--- src/rtl/hello_chk_arbiter.sv ---
// Round-robin, frame-locked arbiter sharing one "hello" checker between N byte sources.
// One owner per frame; the checker is cleared before every frame and matches are attributed to the owner.
module hello_chk_arbiter #(
    parameter int unsigned N_SRC     = 4,
    parameter int unsigned SRC_W     = 2,
    parameter int unsigned TIMEOUT   = 16,
    parameter int unsigned DRAIN_CYC = 3
) (
    input  logic                 sys_clk,
    input  logic                 reset,
    input  logic [8*N_SRC-1:0]   src_data,
    input  logic [N_SRC-1:0]     src_valid,
    input  logic [N_SRC-1:0]     src_last,
    output logic [N_SRC-1:0]     src_ready,
    output logic [7:0]           chk_data,
    output logic                 chk_valid,
    output logic                 chk_reset_n,
    input  logic                 check_ok,
    output logic                 match_valid,
    output logic [SRC_W-1:0]     match_src,
    output logic [SRC_W-1:0]     grant_id,
    output logic                 busy,
    output logic                 timeout_err
);

    localparam int unsigned IDLE_W  = $clog2(TIMEOUT + 1);
    localparam int unsigned DRAIN_W = (DRAIN_CYC > 1) ? $clog2(DRAIN_CYC) : 1;

    typedef enum logic [1:0] {IDLE, CLEAR, GRANT, DRAIN} state_t;

    state_t             state, state_d;
    logic [SRC_W-1:0]   last_owner, last_d, grant_d, pick;
    logic [IDLE_W-1:0]  idle_cnt, idle_d, idle_inc;
    logic [DRAIN_W-1:0] drain_cnt, drain_d;
    logic               check_ok_q, tmo_d, match_d, xfer;
    logic [7:0]         sel_data;
    logic               sel_valid, sel_last;
    int unsigned        d, best_d;

    // Mux the current owner's byte stream
    always_comb begin
        sel_data  = '0;
        sel_valid = 1'b0;
        sel_last  = 1'b0;
        src_ready = '0;
        for (int unsigned i = 0; i < N_SRC; i++) begin
            if (grant_id == SRC_W'(i)) begin
                sel_data     = src_data[8*i +: 8];
                sel_valid    = src_valid[i];
                sel_last     = src_last[i];
                src_ready[i] = (state == GRANT);
            end
        end
    end

    assign xfer     = (state == GRANT) && sel_valid;
    assign idle_inc = idle_cnt + IDLE_W'(1);
    assign match_d  = check_ok && !check_ok_q && ((state == GRANT) || (state == DRAIN));

    // Round-robin pick: nearest valid source after last_owner
    always_comb begin
        pick   = '0;
        best_d = N_SRC;
        d      = 0;
        for (int unsigned i = 0; i < N_SRC; i++) begin
            d = (i + 2 * N_SRC - 32'(last_owner) - 1) % N_SRC;
            if (src_valid[i] && (d < best_d)) begin
                best_d = d;
                pick   = SRC_W'(i);
            end
        end
    end

    // Next-state logic
    always_comb begin
        state_d = state;
        grant_d = grant_id;
        last_d  = last_owner;
        idle_d  = idle_cnt;
        drain_d = drain_cnt;
        tmo_d   = 1'b0;
        case (state)
            IDLE: begin
                if (|src_valid) begin
                    grant_d = pick;
                    state_d = CLEAR;
                end
            end
            CLEAR: begin
                idle_d  = '0;
                state_d = GRANT;
            end
            GRANT: begin
                if (xfer) begin
                    idle_d = '0;
                    if (sel_last) begin
                        state_d = DRAIN;
                        last_d  = grant_id;
                        drain_d = '0;
                    end
                end else if (idle_inc == IDLE_W'(TIMEOUT)) begin
                    tmo_d   = 1'b1;
                    state_d = DRAIN;
                    last_d  = grant_id;
                    drain_d = '0;
                end else begin
                    idle_d = idle_inc;
                end
            end
            DRAIN: begin
                if (drain_cnt == DRAIN_W'(DRAIN_CYC - 1)) begin
                    state_d = IDLE;
                end else begin
                    drain_d = drain_cnt + DRAIN_W'(1);
                end
            end
            default: state_d = IDLE;
        endcase
    end

    // State and registered outputs
    always_ff @(posedge sys_clk) begin
        if (reset) begin
            state       <= IDLE;
            grant_id    <= '0;
            last_owner  <= SRC_W'(N_SRC - 1);
            idle_cnt    <= '0;
            drain_cnt   <= '0;
            check_ok_q  <= 1'b0;
            chk_data    <= '0;
            chk_valid   <= 1'b0;
            chk_reset_n <= 1'b0;
            match_valid <= 1'b0;
            match_src   <= '0;
            busy        <= 1'b0;
            timeout_err <= 1'b0;
        end else begin
            state       <= state_d;
            grant_id    <= grant_d;
            last_owner  <= last_d;
            idle_cnt    <= idle_d;
            drain_cnt   <= drain_d;
            check_ok_q  <= check_ok;
            chk_valid   <= xfer;
            if (xfer) begin
                chk_data <= sel_data;
            end
            chk_reset_n <= (state_d != CLEAR);
            match_valid <= match_d;
            if (match_d) begin
                match_src <= grant_id;
            end
            busy        <= (state_d != IDLE);
            timeout_err <= tmo_d;
        end
    end

endmodule

--- config.mk ---
export PLATFORM = ihp-sg13g2
export DESIGN_NAME = hello_chk_arbiter
export DESIGN_NICKNAME = d
export VERILOG_FILES = /design/src/rtl/hello_chk_arbiter.sv
export SDC_FILE = /design/constraint.sdc
export NUM_CORES = 1
export LEC_CHECK = 0
export ABC_AREA = 1
export BUFFER_PORTS_ARGS = -buffer_cell sg13g2_buf_1
export CORE_MARGIN = 20
export CORE_UTILIZATION = 40
export DETAILED_ROUTE_END_ITERATION = 6
export PLACE_DENSITY = 0.66
export SLEW_MARGIN = 20
export SYNTH_ARGS = -nofsm -noshare
export SYNTH_HDL_FRONTEND = slang
export SYNTH_SLANG_ARGS = --single-unit
--- constraint.sdc ---
create_clock -name sys_clk -period 3 [get_ports sys_clk]
set_input_delay 0.9 -clock sys_clk [delete_from_list [all_inputs] [get_ports sys_clk]]
set_output_delay 0.9 -clock sys_clk [all_outputs]
set_load 0.01 [all_outputs]
Yosys cells after proc, flatten, opt, wreduce, memory -nomap -nowiden
Cells that the tools add are included.
{"block": "word_totals", "latch_bits": 0, "memories": 0, "mem_bits_ro": 0, "output_inout_bits": 21, "ramBits": 0, "ff_bits": 29, "inputBits": 43, "elab_cells": 103}
{"block": "op_classes", "multipliers": 0, "n_eq_ne": 14, "n_reduce_logical": 21, "n_mux": 40, "n_addsub": 10, "bitwise_logic": 1, "n_lt_le_gt_ge": 4, "n_shift": 0, "n_div": 0}
{"operator": "less-than comparator 2 x 32 -> 1 bit", "count": 3}
{"operator": "two-way mux 32 bit", "count": 2}
{"operator": "two-way mux 8 bit", "count": 4}
{"operator": "two-way mux 2 bit", "count": 14}
{"operator": "two-way mux 1 bit", "count": 14}
{"operator": "equality test 2 bit (second input constant)", "count": 5}
{"operator": "two-way mux 5 bit", "count": 2}
{"operator": "one-hot mux 5 bit (2 select lines)", "count": 1}
{"operator": "one-hot mux 2 bit (4 select lines)", "count": 1}
{"operator": "nonzero test 2 bit", "count": 4}
{"operator": "subtractor 2 bit (second input constant)", "count": 4}
{"operator": "logical AND 1 bit", "count": 7}
{"operator": "inequality test 3 bit (second input constant)", "count": 2}
{"operator": "adder 5 x 1 -> 5 bit (second input constant)", "count": 1}
{"operator": "equality test 5 bit (second input constant)", "count": 1}
{"operator": "equality test 2 x 1 -> 1 bit (second input constant)", "count": 2}
{"operator": "zero test 2 bit", "count": 2}
{"operator": "inequality test 2 x 1 -> 1 bit (second input constant)", "count": 2}
{"operator": "one-hot mux 2 bit (2 select lines)", "count": 1}
{"operator": "AND reduction 2 bit", "count": 2}
{"operator": "AND reduction 4 bit", "count": 1}
{"operator": "OR reduction 4 bit", "count": 1}
{"operator": "subtractor 1 x 2 -> 2 bit (first input constant)", "count": 2}
{"operator": "subtractor 2 bit (first input constant)", "count": 2}
{"operator": "10 further kinds", "count": 10}

Logic depth before layout (Yosys ltp)
Gate-level depths: netlist (run 1).
{"block": "depth", "word_depth": 14, "ltp_mapped": 11, "ltp_nobuf": 10}

Worst setup path after synthesis (run 1)
OpenSTA, ideal clock, no wires.
{"block": "synth_timing", "path_kind": "input-to-reg", "from": "in src_valid[3]", "to": "reg drain_cnt[0]", "path_buffers": 1, "t_arrival_ps": 1470, "path_stages": 9, "setup_time_ps": 121, "setup_slack_ps": 1410, "required_ps": 2879, "cell_sequence": "nand3_1 > nand2_1 > nor2_2 > nand3_1 > buf_2 > nand2_2 > nor2_1 > nand2_1 > nor2b_1"}
{"block": "synth_between", "elab_chain_cells": 4, "elab_cells_between_ends": 7, "cone_classes": "eq/ne (2); mux (3); reduce/logical (2)"}
{"item": "start: declaration", "line": "12", "source": "input logic [N_SRC-1:0] src_valid,"}
{"item": "two-way mux 1 bit (*)", "line": "47", "source": "if (grant_id == SRC_W'(i)) begin"}
{"item": "logical AND 1 bit (*)", "line": "56", "source": "assign xfer = (state == GRANT) && sel_valid;"}
{"item": "inequality test 3 bit (no source line), or another cell as far along"}
{"item": "AND reduction 4 bit (no source line) or one-hot mux 2 bit (2 select lines) (tied branches)"}
{"item": "end signal: assignment", "line": "142", "source": "drain_cnt <= drain_d;"}
{"item": "end: declaration", "line": "34", "source": "logic [DRAIN_W-1:0] drain_cnt, drain_d;"}
Every way passes the cells marked *; elsewhere a longest branch is shown, timed or not.
A chain may end at the register's enable or synchronous reset.

Worst setup path after layout (run 1)
{"block": "layout_timing", "from": "reg grant_id[1]", "to": "out src_ready[2]"}
{"block": "layout_between", "elab_chain_cells": 2}
{"item": "start: declaration", "line": "21", "source": "output logic [SRC_W-1:0] grant_id,"}
{"item": "start signal: assignment", "line": "139", "source": "grant_id <= grant_d;"}
{"item": "equality test 2 bit", "line": "47"}
{"item": "two-way mux 1 bit", "line": "47"}
{"item": "end: declaration", "line": "14", "source": "output logic [N_SRC-1:0] src_ready,"}
Every way passes these cells.

==> results of run 1 <==
## synthesized netlist by cell type, types with 2 or more instances
library cell  instances
nand2_2               3
a21oi_1              19
inv_1                20
buf_8                 2
o21ai_1              14
buf_1                 2
nand2_1              18
nor2_1               25
and2_1                8
a22oi_1              19
nor3_1                3
buf_2                 3
nor2_2                4
dfrbpq_1             29
nor2b_1               3
inv_4                 2
a21o_1                2
nand3_1              15
## cells by family (layout without fill, tap and decap cells)
family / Yosys count / after routing / share of synthesized area
AOI/OAI and AO/OA: 54 / 54 / 0.1835
xor gates and xnor gates: 1 / 1 / 0.005017
buffers and inverters: 29 / 106 / 0.07588
DFF: 29 / 29 / 0.4910
other: 1 / 29 / 0.002508
and+or+nand+nor: 83 / 83 / 0.2421
## placed cells by master (no fill, tap or decap), types with 9 or more instances in the layout
cell	instances
o21ai_1	14
inv_1	23
nand3_1	15
nor2_1	25
a21oi_1	19
dfrbpq_1	29
nand2_1	18
buf_1	72
a22oi_1	19
tiehi	29
buf_4	9
## worst reg2reg max path, stage delays in order, from the launching register on
cell	delay (ns)
dfrbpq_1	0.23
buf_1	0.18
nor2_2	0.09
nand2_1	0.04
nand2_1	0.09
nor2_2	0.09
nand3_1	0.30
nor2_1	0.16
nor2_1	0.07
nor2_1	0.05
## flip-flops by register name, indices dropped and copies added, names as in the netlist
register and flops:
chk_data 8, idle_cnt 5, drain_cnt 2, grant_id 2
last_owner 2, match_src 2, state 2, busy 1
check_ok_q 1, chk_reset_n 1, chk_valid 1, match_valid 1
timeout_err 1
## power groups by stage
stage	registers, mW	clock network (mW)	logic (mW)
6_report	0.629	0.208	0.299
5_1_grt	0.634	0.230	0.343
4_1_cts	0.630	0.213	0.302
3_5_place_dp	0.635	0	0.300
3_3_place_gp	0.634	0	0.297
2_1_floorplan	0.637	0	0.216
## path summary, 6_finish.rpt
kind         cells past startpoint            to  slack [ns]
max                              6  src_ready[2]        1.13
min reg2reg                      1   idle_cnt[4]        0.28
min                              1   idle_cnt[4]        0.28
max reg2reg                      9   idle_cnt[3]        1.58
## per-layer routing
layer	vias to the layer above	track usage
Metal1	867	-
Metal2	684	0.1590
Metal3	28	0.09617
Metal4	0	0.002400
Metal5	-	0
## layout make-up
cell class,instances,area [sq um],share of cell area
flip-flops and latches,29,1421,0.3863
multi-input cells,138,1246,0.3389
repair buffers,72,522.5,0.1421
tie cells,29,210.5,0.05723
clock buffers,9,130.6,0.03552
inverters,22,130.6,0.03552
clock inverters,3,16.33,0.004440
==> run_results.csv, run 1 <==
group,metric,value,unit
min_path,min_path_type,"reg -> reg",
die,pin_count,64,
clock_tree,clockRootBuffer,"buf_4",
timing,worst_pin_slew,0.3489,ns
final_layout,layout-drive-gt1-share,0.06623,
routing,drcViolationCount,0,
logic_synthesis,yosysTopAreaCell,"dfrbpq_1",
place,port_buffers,63,
critical_path,crit_chain,"buf_1 > inv_4 > nor2_2 > inv_1 > nor2_1 > buf_1",
timing,worst_slack,1.128,ns
timing,slew_headroom,0.8608,
logic_synthesis,synth_area_leaders,"dfrbpq_1 49%, a22oi_1 7.1%, nor2_1 6.3%",
critical_path,crit_family,"buffers and inverters",
place,dp_cells,290,
routing,wl_metal3,2.944,mm
final_layout,final_util,0.5484,
critical_path,slowest_delay,0.23,ns
final_layout,fill_cells,413,
die,nWellTaps,0,
power,intPower,0.8317,mW
timing,hold_slack,0.2848,ns
routing,metal4_length,163,um
final_layout,final_nets,344,
power,switchingPower,0.3037,mW
die,die_w,125.1,um
power,swShare,0.2674,
clock_tree,numCtsBuffers,9,
power,pwr-share-clk,0.183,
power,p_seq_frac,0.554,
final_layout,final_cells,302,
routing,via_per_inst,5.228,
routing,num_vias,1579,
global_routing,antenna_found_initial,0,
die,dieHeight,125.1,um
timing,drv_fanout,0,
logic_synthesis,synth.top_cell.area_share,0.4910,
job,maxCapViolCount,0,
routing,drt-total-wl,6.548,mm
logic_synthesis,synth.avg_cell_area,14.69,sq um
status,status,"complete, no violations",
critical_path,cp_max_fo,5,
die,core,6706,sq um
power,pwr-share-comb,0.263,
global_routing,grt_max_degree,9,
logic_synthesis,synth.distinct_cells,24,
global_routing,grt_pass1_wl,10.75,mm
power,p_leak,198.3,nW
timing,rsz0062_at_grt,"false",
clock_tree,htree_levels,3,
routing,drt_iter0_markers,39,
global_routing,grt_pass1_vias,1706,
critical_path,crit_top_cell,"buf_1",
critical_path,cp.arrival,0.97,ns
clock_tree,cts-resized-gates,0,
clock_tree,clk_latency,0.22,ns
final_layout,final_cell_area,3678,sq um
place,dpl.hpwl,5.383,mm
clock_tree,cts_setup_buffers,0,
logic_synthesis,ys_warn_count,1,
timing,clock.fmax,534.2,MHz
timing,skew,0.004975,ns
critical_path,cp-startpoint,"grant_id[1]",
critical_path,crit_buf_inv,4,
min_path,hp-start,"idle_cnt[4]",
power,power.density,308.8,nW/um^2
critical_path,critical_path_class,"reg -> out",
routing,drtPass1Iterations,4,
die,dieArea,15640,sq um
routing,wire_per_inst,21.68,um
timing,period_needed,1.872,ns
final_layout,syn2layout_area_growth,27.08,%
clock_tree,cts.path.max_buffers,2,
global_routing,grt_overflow_total,0,
clock_tree,cts.sinks,29,
critical_path,cp-start-kind,"flop",
logic_synthesis,seq_area_frac_synth,0.4910,
clock_tree,clk_pin_slew,0.04,ns
place,postPlaceCellArea,3531,sq um
logic_synthesis,yosys_most_used_dff,"dfrbpq_1",
timing,fin_setup_tns,0,ns
timing,hold_viol,0,
critical_path,endpoint_kind,"output port",
final_layout,n_antenna_cell,0,
clock_tree,holdBufCountCts,0,
logic_synthesis,synth_area,2894,sq um
die,rows,21,
critical_path,r2r_start,"grant_id[1]",
die,initial_utilization,0.4315,
power,irDropWorstVdd,0.002569,V
critical_path,cpMaxStageDelayCell,"dfrbpq_1",
routing,dr.max_layer_used,"Metal4",
global_routing,grt_util_all_layers,0.06236,
power,p_total,1.136,mW
timing,finalSetupViolCount,0,
place,dp_worst_setup_slack,1.092,ns
timing,drv_slew,0,
routing,final_antenna_net_count,0,
critical_path,worstPathRequired,2.10,ns
logic_synthesis,ys_seq_elements,29,
clock_tree,cts_tree,"done",
timing,finalCritPeriodShare,0.6240,
place,routabilityCongestion,0.5964,
logic_synthesis,netlist_instances,197,
routing,metal2_length,3.441,mm
Note: power is estimated with default switching activity, not from simulation.
==> run 2, diff against run 1 <==
==> constraint.sdc (replaced) <==
create_clock -name sys_clk -period 1.8 [get_ports sys_clk]
set_input_delay 0.54 -clock sys_clk [delete_from_list [all_inputs] [get_ports sys_clk]]
set_output_delay 0.54 -clock sys_clk [all_outputs]
set_load 0.01 [all_outputs]
==> run_results.csv, run 2 (same netlist as run 1, synthesis figures left out) <==
group,metric,value,unit
power,p_total,1.887,mW
die,rows,21,
final_layout,n_antenna_cell,0,
routing,wl_metal3,2.953,mm
place,port_buffers,63,
critical_path,slowest_delay,0.26,ns
timing,skew,0.005491,ns
clock_tree,htree_levels,3,
timing,rsz0062_at_grt,"false",
timing,clock.fmax,642.6,MHz
global_routing,grt_util_all_layers,0.05905,
global_routing,grt_overflow_total,0,
place,routabilityCongestion,0.5969,
routing,via_per_inst,5.060,
routing,drt-total-wl,6.328,mm
final_layout,final_nets,344,
timing,period_needed,1.556,ns
clock_tree,clockRootBuffer,"buf_4",
timing,drv_slew,0,
critical_path,crit_buf_inv,2,
power,p_leak,200.3,nW
timing,finalCritPeriodShare,0.8646,
timing,slew_headroom,0.8564,
clock_tree,cts_tree,"done",
final_layout,top_register,"chk_data",
routing,dr.max_layer_used,"Metal4",
clock_tree,holdBufCountCts,0,
final_layout,reg_top3,"chk_data (8), idle_cnt (5)",
critical_path,endpoint_kind,"output port",
timing,fin_setup_tns,0,ns
die,die_w,125.1,um
routing,drcViolationCount,0,
final_layout,largest_reg_flops,8,
final_layout,syn2layout_area_growth,27.08,%
timing,hold_viol,0,
global_routing,grt_pass1_vias,1570,
die,initial_utilization,0.4315,
die,dieHeight,125.1,um
place,dpl.hpwl,5.219,mm
critical_path,cp_max_fo,7,
clock_tree,cts-resized-gates,0,
final_layout,final_common_cell,"buf_1",
clock_tree,clk_pin_slew,0.03,ns
routing,metal4_length,73,um
routing,metal2_length,3.301,mm
critical_path,cp.arrival,1.02,ns
global_routing,grt_max_degree,9,
final_layout,layout-drive-gt1-share,0.06623,
clock_tree,cts.sinks,29,
critical_path,worstPathRequired,1.26,ns
clock_tree,cts_setup_buffers,0,
status,status,"complete, no violations",
die,core,6706,sq um
critical_path,critical_path_class,"reg -> out",
timing,finalSetupViolCount,0,
die,pin_count,64,
critical_path,crit_chain,"buf_1 > nor2_2 > nor2b_1 > buf_1",
power,irDropWorstVdd,0.003775,V
routing,wire_per_inst,20.95,um
critical_path,crit_family,"simple AND/OR/NAND/NOR gates",
clock_tree,cts.path.max_buffers,2,
critical_path,crit_top_cell,"buf_1",
critical_path,cp-start-kind,"flop",
routing,drt_iter0_markers,67,
job,maxCapViolCount,0,
clock_tree,numCtsBuffers,9,
global_routing,antenna_found_initial,0,
critical_path,cpMaxStageDelayCell,"dfrbpq_1",
clock_tree,clk_latency,0.22,ns
routing,drtPass1Iterations,4,
power,power.density,513.2,nW/um^2
timing,worst_pin_slew,0.3601,ns
timing,drv_fanout,0,
die,nWellTaps,0,
global_routing,grt_pass1_wl,10.01,mm
die,dieArea,15640,sq um
min_path,min_path_type,"reg -> reg",
final_layout,layout_common_cells,"72 x buf_1, 29 x dfrbpq_1, 29 x tiehi, 25 x nor2_1, 23 x inv_1",
routing,final_antenna_net_count,0,
routing,num_vias,1528,
## run 2: cell counts in the layout (fill, tap and decap cells not counted)
No cell type changed its count.
## run 2: worst register-to-register path, stage delays in order (launching register included)
cell and delay (ns):
dfrbpq_1 0.29, buf_1 0.15, nor2_2 0.09, nand2_1 0.04
nand2_1 0.09, nor2_2 0.08, nand3_1 0.28, nor2_1 0.15
nor2_1 0.07, nor2_1 0.05
## run 2: final cells by class
cell class	count	area [sq um]
fill	411	3028
tie	29	210.5
clock buffer	9	130.6
inverter	22	130.6
timing repair buffer	72	522.5
multi-input combinational	138	1246
sequential	29	1421
clock inverter	3	16.33
## run 2: final timing paths
kind | to | cells past startpoint | slack, ns | start
max | src_ready[0] | 4 | 0.24 | grant_id[1]
min | idle_cnt[4] | 1 | 0.28 | idle_cnt[4]
min reg2reg | idle_cnt[4] | 1 | 0.28 | idle_cnt[4]
max reg2reg | idle_cnt[3] | 9 | 0.39 | grant_id[1]
## run 2: per-layer routing
metal | up-vias | GRT usage
Metal1 | 867 | -
Metal2 | 641 | 0.1464
Metal3 | 20 | 0.09594
Metal4 | 0 | 0
Metal5 | - | 0
## run 2: stage by stage
stage	util	setup slack [ns]	hold slack, ns	instances	cell area [sq um]
3_5_place_dp	0.5265	0.2851	0.2773	290	3531
6_report	0.5484	0.2437	0.2840	302	3678
4_1_cts	0.5484	0.2256	0.2879	302	3678
3_3_place_gp	0.5265	0.2963	0.2785	290	3531
5_1_grt	0.5484	0.1217	0.2930	302	3678
2_1_floorplan	-	0.5695	0.2606	225	3097
## run 2: where the power goes
part,total (mW),internal (mW),switching (mW)
registers,1.06,1.01,0.0480
clock network,0.342,0.187,0.155
logic,0.488,0.191,0.298
total,1.89,1.39,0.501
==> run 3, diff against run 2 <==
--- a/config.mk
+++ b/config.mk
@@ -8,10 +8,12 @@
 export ABC_AREA = 1
 export BUFFER_PORTS_ARGS = -buffer_cell sg13g2_buf_1
 export CORE_MARGIN = 20
-export CORE_UTILIZATION = 40
+export CORE_UTILIZATION = 51
 export DETAILED_ROUTE_END_ITERATION = 6
-export PLACE_DENSITY = 0.66
+export PLACE_DENSITY = 0.82
+export SKIP_CTS_REPAIR_TIMING = 1
 export SLEW_MARGIN = 20
 export SYNTH_ARGS = -nofsm -noshare
 export SYNTH_HDL_FRONTEND = slang
 export SYNTH_SLANG_ARGS = --single-unit
+export TNS_END_PERCENT = 50
==> run_results.csv, run 3 (same netlist as run 1, synthesis figures left out) <==
group,metric,value,unit
power,swShare,0.2662,
place,dpl.hpwl,5.385,mm
timing,finalCritPeriodShare,0.8323,
routing,drt-total-wl,6.425,mm
die,die_w,115.3,um
place,routabilityCongestion,0.6005,
power,intPower,1.386,mW
clock_tree,cts.sinks,29,
power,power.density,513.7,nW/um^2
critical_path,worstPathRequired,1.26,ns
routing,via_per_inst,5.268,
timing,drv_slew,0,
critical_path,cp_max_fo,7,
routing,drcViolationCount,0,
power,p_seq_frac,0.560,
timing,fin_setup_tns,0,ns
critical_path,endpoint_kind,"output port",
timing,hold_viol,0,
die,pin_count,64,
die,core,5378,sq um
critical_path,cpMaxStageDelayCell,"dfrbpq_1",
global_routing,antenna_found_initial,0,
power,pwr-share-clk,0.180,
global_routing,use_metal3,0.09869,
die,rows,19,
timing,finalSetupViolCount,0,
die,dieArea,13300,sq um
global_routing,metal2_usage,0.1887,
global_routing,grt_util_all_layers,0.06890,
final_layout,largest_reg_flops,8,
final_layout,layout_common_cells,"72 x buf_1, 29 x dfrbpq_1, 29 x tiehi, 25 x nor2_1, 23 x inv_1",
final_layout,n_antenna_cell,0,
critical_path,crit_chain,"buf_1 > inv_4 > nor2_2 > inv_1 > nor2_1 > buf_1",
status,status,"complete, no violations",
routing,metal2_length,3.664,mm
clock_tree,cts.path.max_buffers,2,
timing,drv_fanout,0,
critical_path,cp-start-kind,"flop",
die,dieHeight,115.3,um
global_routing,grt_busiest_layer,"Metal2",
clock_tree,cts_tree,"done",
power,irDropWorstVdd,0.005750,V
die,nWellTaps,0,
critical_path,r2r_cells,10,
die,initial_utilization,0.5381,
global_routing,use_metal4,0,
timing,skew,0.006572,ns
timing,period_needed,1.498,ns
place,port_buffers,63,
final_layout,fill_cells,288,
timing,worst_pin_slew,0.3720,ns
global_routing,grt_pass1_wl,10.18,mm
routing,metal4_length,173,um
final_layout,syn2layout_area_growth,27.08,%
critical_path,regToRegEndpoint,"drain_cnt[0]",
final_layout,final_common_cell,"buf_1",
clock_tree,clk_pin_slew,0.04,ns
routing,drt_iter0_markers,111,
critical_path,slowest_delay,0.26,ns
routing,wire_per_inst,21.27,um
clock_tree,clk_latency,0.22,ns
final_layout,top_register,"chk_data",
min_path,min_path_type,"reg -> reg",
timing,slew_headroom,0.8517,
final_layout,reg_top3,"chk_data (8), idle_cnt (5)",
routing,drtPass1Iterations,4,
clock_tree,numCtsBuffers,9,
routing,final_antenna_net_count,0,
critical_path,cp.arrival,0.96,ns
critical_path,worst-r2r-setup-slack,0.42,ns
global_routing,grt_max_degree,9,
global_routing,grt_overflow_total,0,
power,p_leak,119.2,nW
final_layout,layout-drive-gt1-share,0.06623,
routing,num_vias,1591,
power,switchingPower,0.5029,mW
power,pwr-share-comb,0.261,
routing,wl_metal3,2.587,mm
critical_path,cp-endpoint,"src_ready[2]",
critical_path,cp-startpoint,"grant_id[1]",
clock_tree,clockRootBuffer,"buf_4",
job,maxCapViolCount,0,
power,p_total,1.889,mW
critical_path,r2r_start,"grant_id[1]",
final_layout,final_nets,344,
global_routing,grt_pass1_vias,1591,
critical_path,critical_path_class,"reg -> out",
clock_tree,htree_levels,3,
critical_path,crit_top_cell,"buf_1",
timing,clock.fmax,667.5,MHz
timing,rsz0062_at_grt,"false",
==> run 3: cell counts in the layout (fill, tap and decap cells not counted) <==
Identical to the previous run, type by type.
==> run 3: routing by layer <==
metal | vias up | part of all wire
Metal5 | - | 0
Metal4 | 0 | 0.027
Metal3 | 40 | 0.40
Metal2 | 684 | 0.57
Metal1 | 867 | -
==> run 3: metrics by stage <==
| stage | hold slack, ns | worst slack [ns] | util | instance area, sq um | instances |
|---|---|---|---|---|---|
| finish | 0.2919 | 0.3018 | 0.6839 | 3678 | 302 |
| global route | 0.3094 | 0.2073 | 0.6839 | 3678 | 302 |
| CTS | 0.2947 | 0.2882 | 0.6839 | 3678 | 302 |
| detailed placement | 0.2837 | 0.2720 | 0.6565 | 3531 | 290 |
| global placement | 0.2772 | 0.3024 | 0.6565 | 3531 | 290 |
| floorplan | 0.2606 | 0.5695 | - | 3097 | 225 |
==> run 3: critical path, delay by kind of cell, from the launching register on <==
kind / cells / cell delay [ns]
buffers and inverters: 4 / 0.36
DFF: 1 / 0.26
and+or+nand+nor: 2 / 0.13
==> run 3: power groups by stage <==
stage	clock network, mW	logic [mW]	registers (mW)
global route	0.370	0.557	1.07
finish	0.340	0.492	1.06
detailed placement	0	0.491	1.07
global placement	0	0.480	1.06
CTS	0.347	0.494	1.06
floorplan	0	0.360	1.06
==> run 3: layout make-up <==
class	instances	area, sq um	share of cell area
tie cells	29	210.5	0.05723
clock buffers	9	130.6	0.03552
multi-input cells	138	1246	0.3389
flip-flops and latches	29	1421	0.3863
clock inverters	3	16.33	0.004440
repair buffers	72	522.5	0.1421
inverters	22	130.6	0.03552
==> run 3: worst min-delay path by stage <==
stage	startpoint	end	depth (start not counted)
global route	idle_cnt[4]	idle_cnt[4]	1
finish	idle_cnt[4]	idle_cnt[4]	1
floorplan	idle_cnt[4]	idle_cnt[4]	1
detailed placement	idle_cnt[4]	idle_cnt[4]	1
CTS	idle_cnt[4]	idle_cnt[4]	1
global placement	idle_cnt[4]	idle_cnt[4]	1
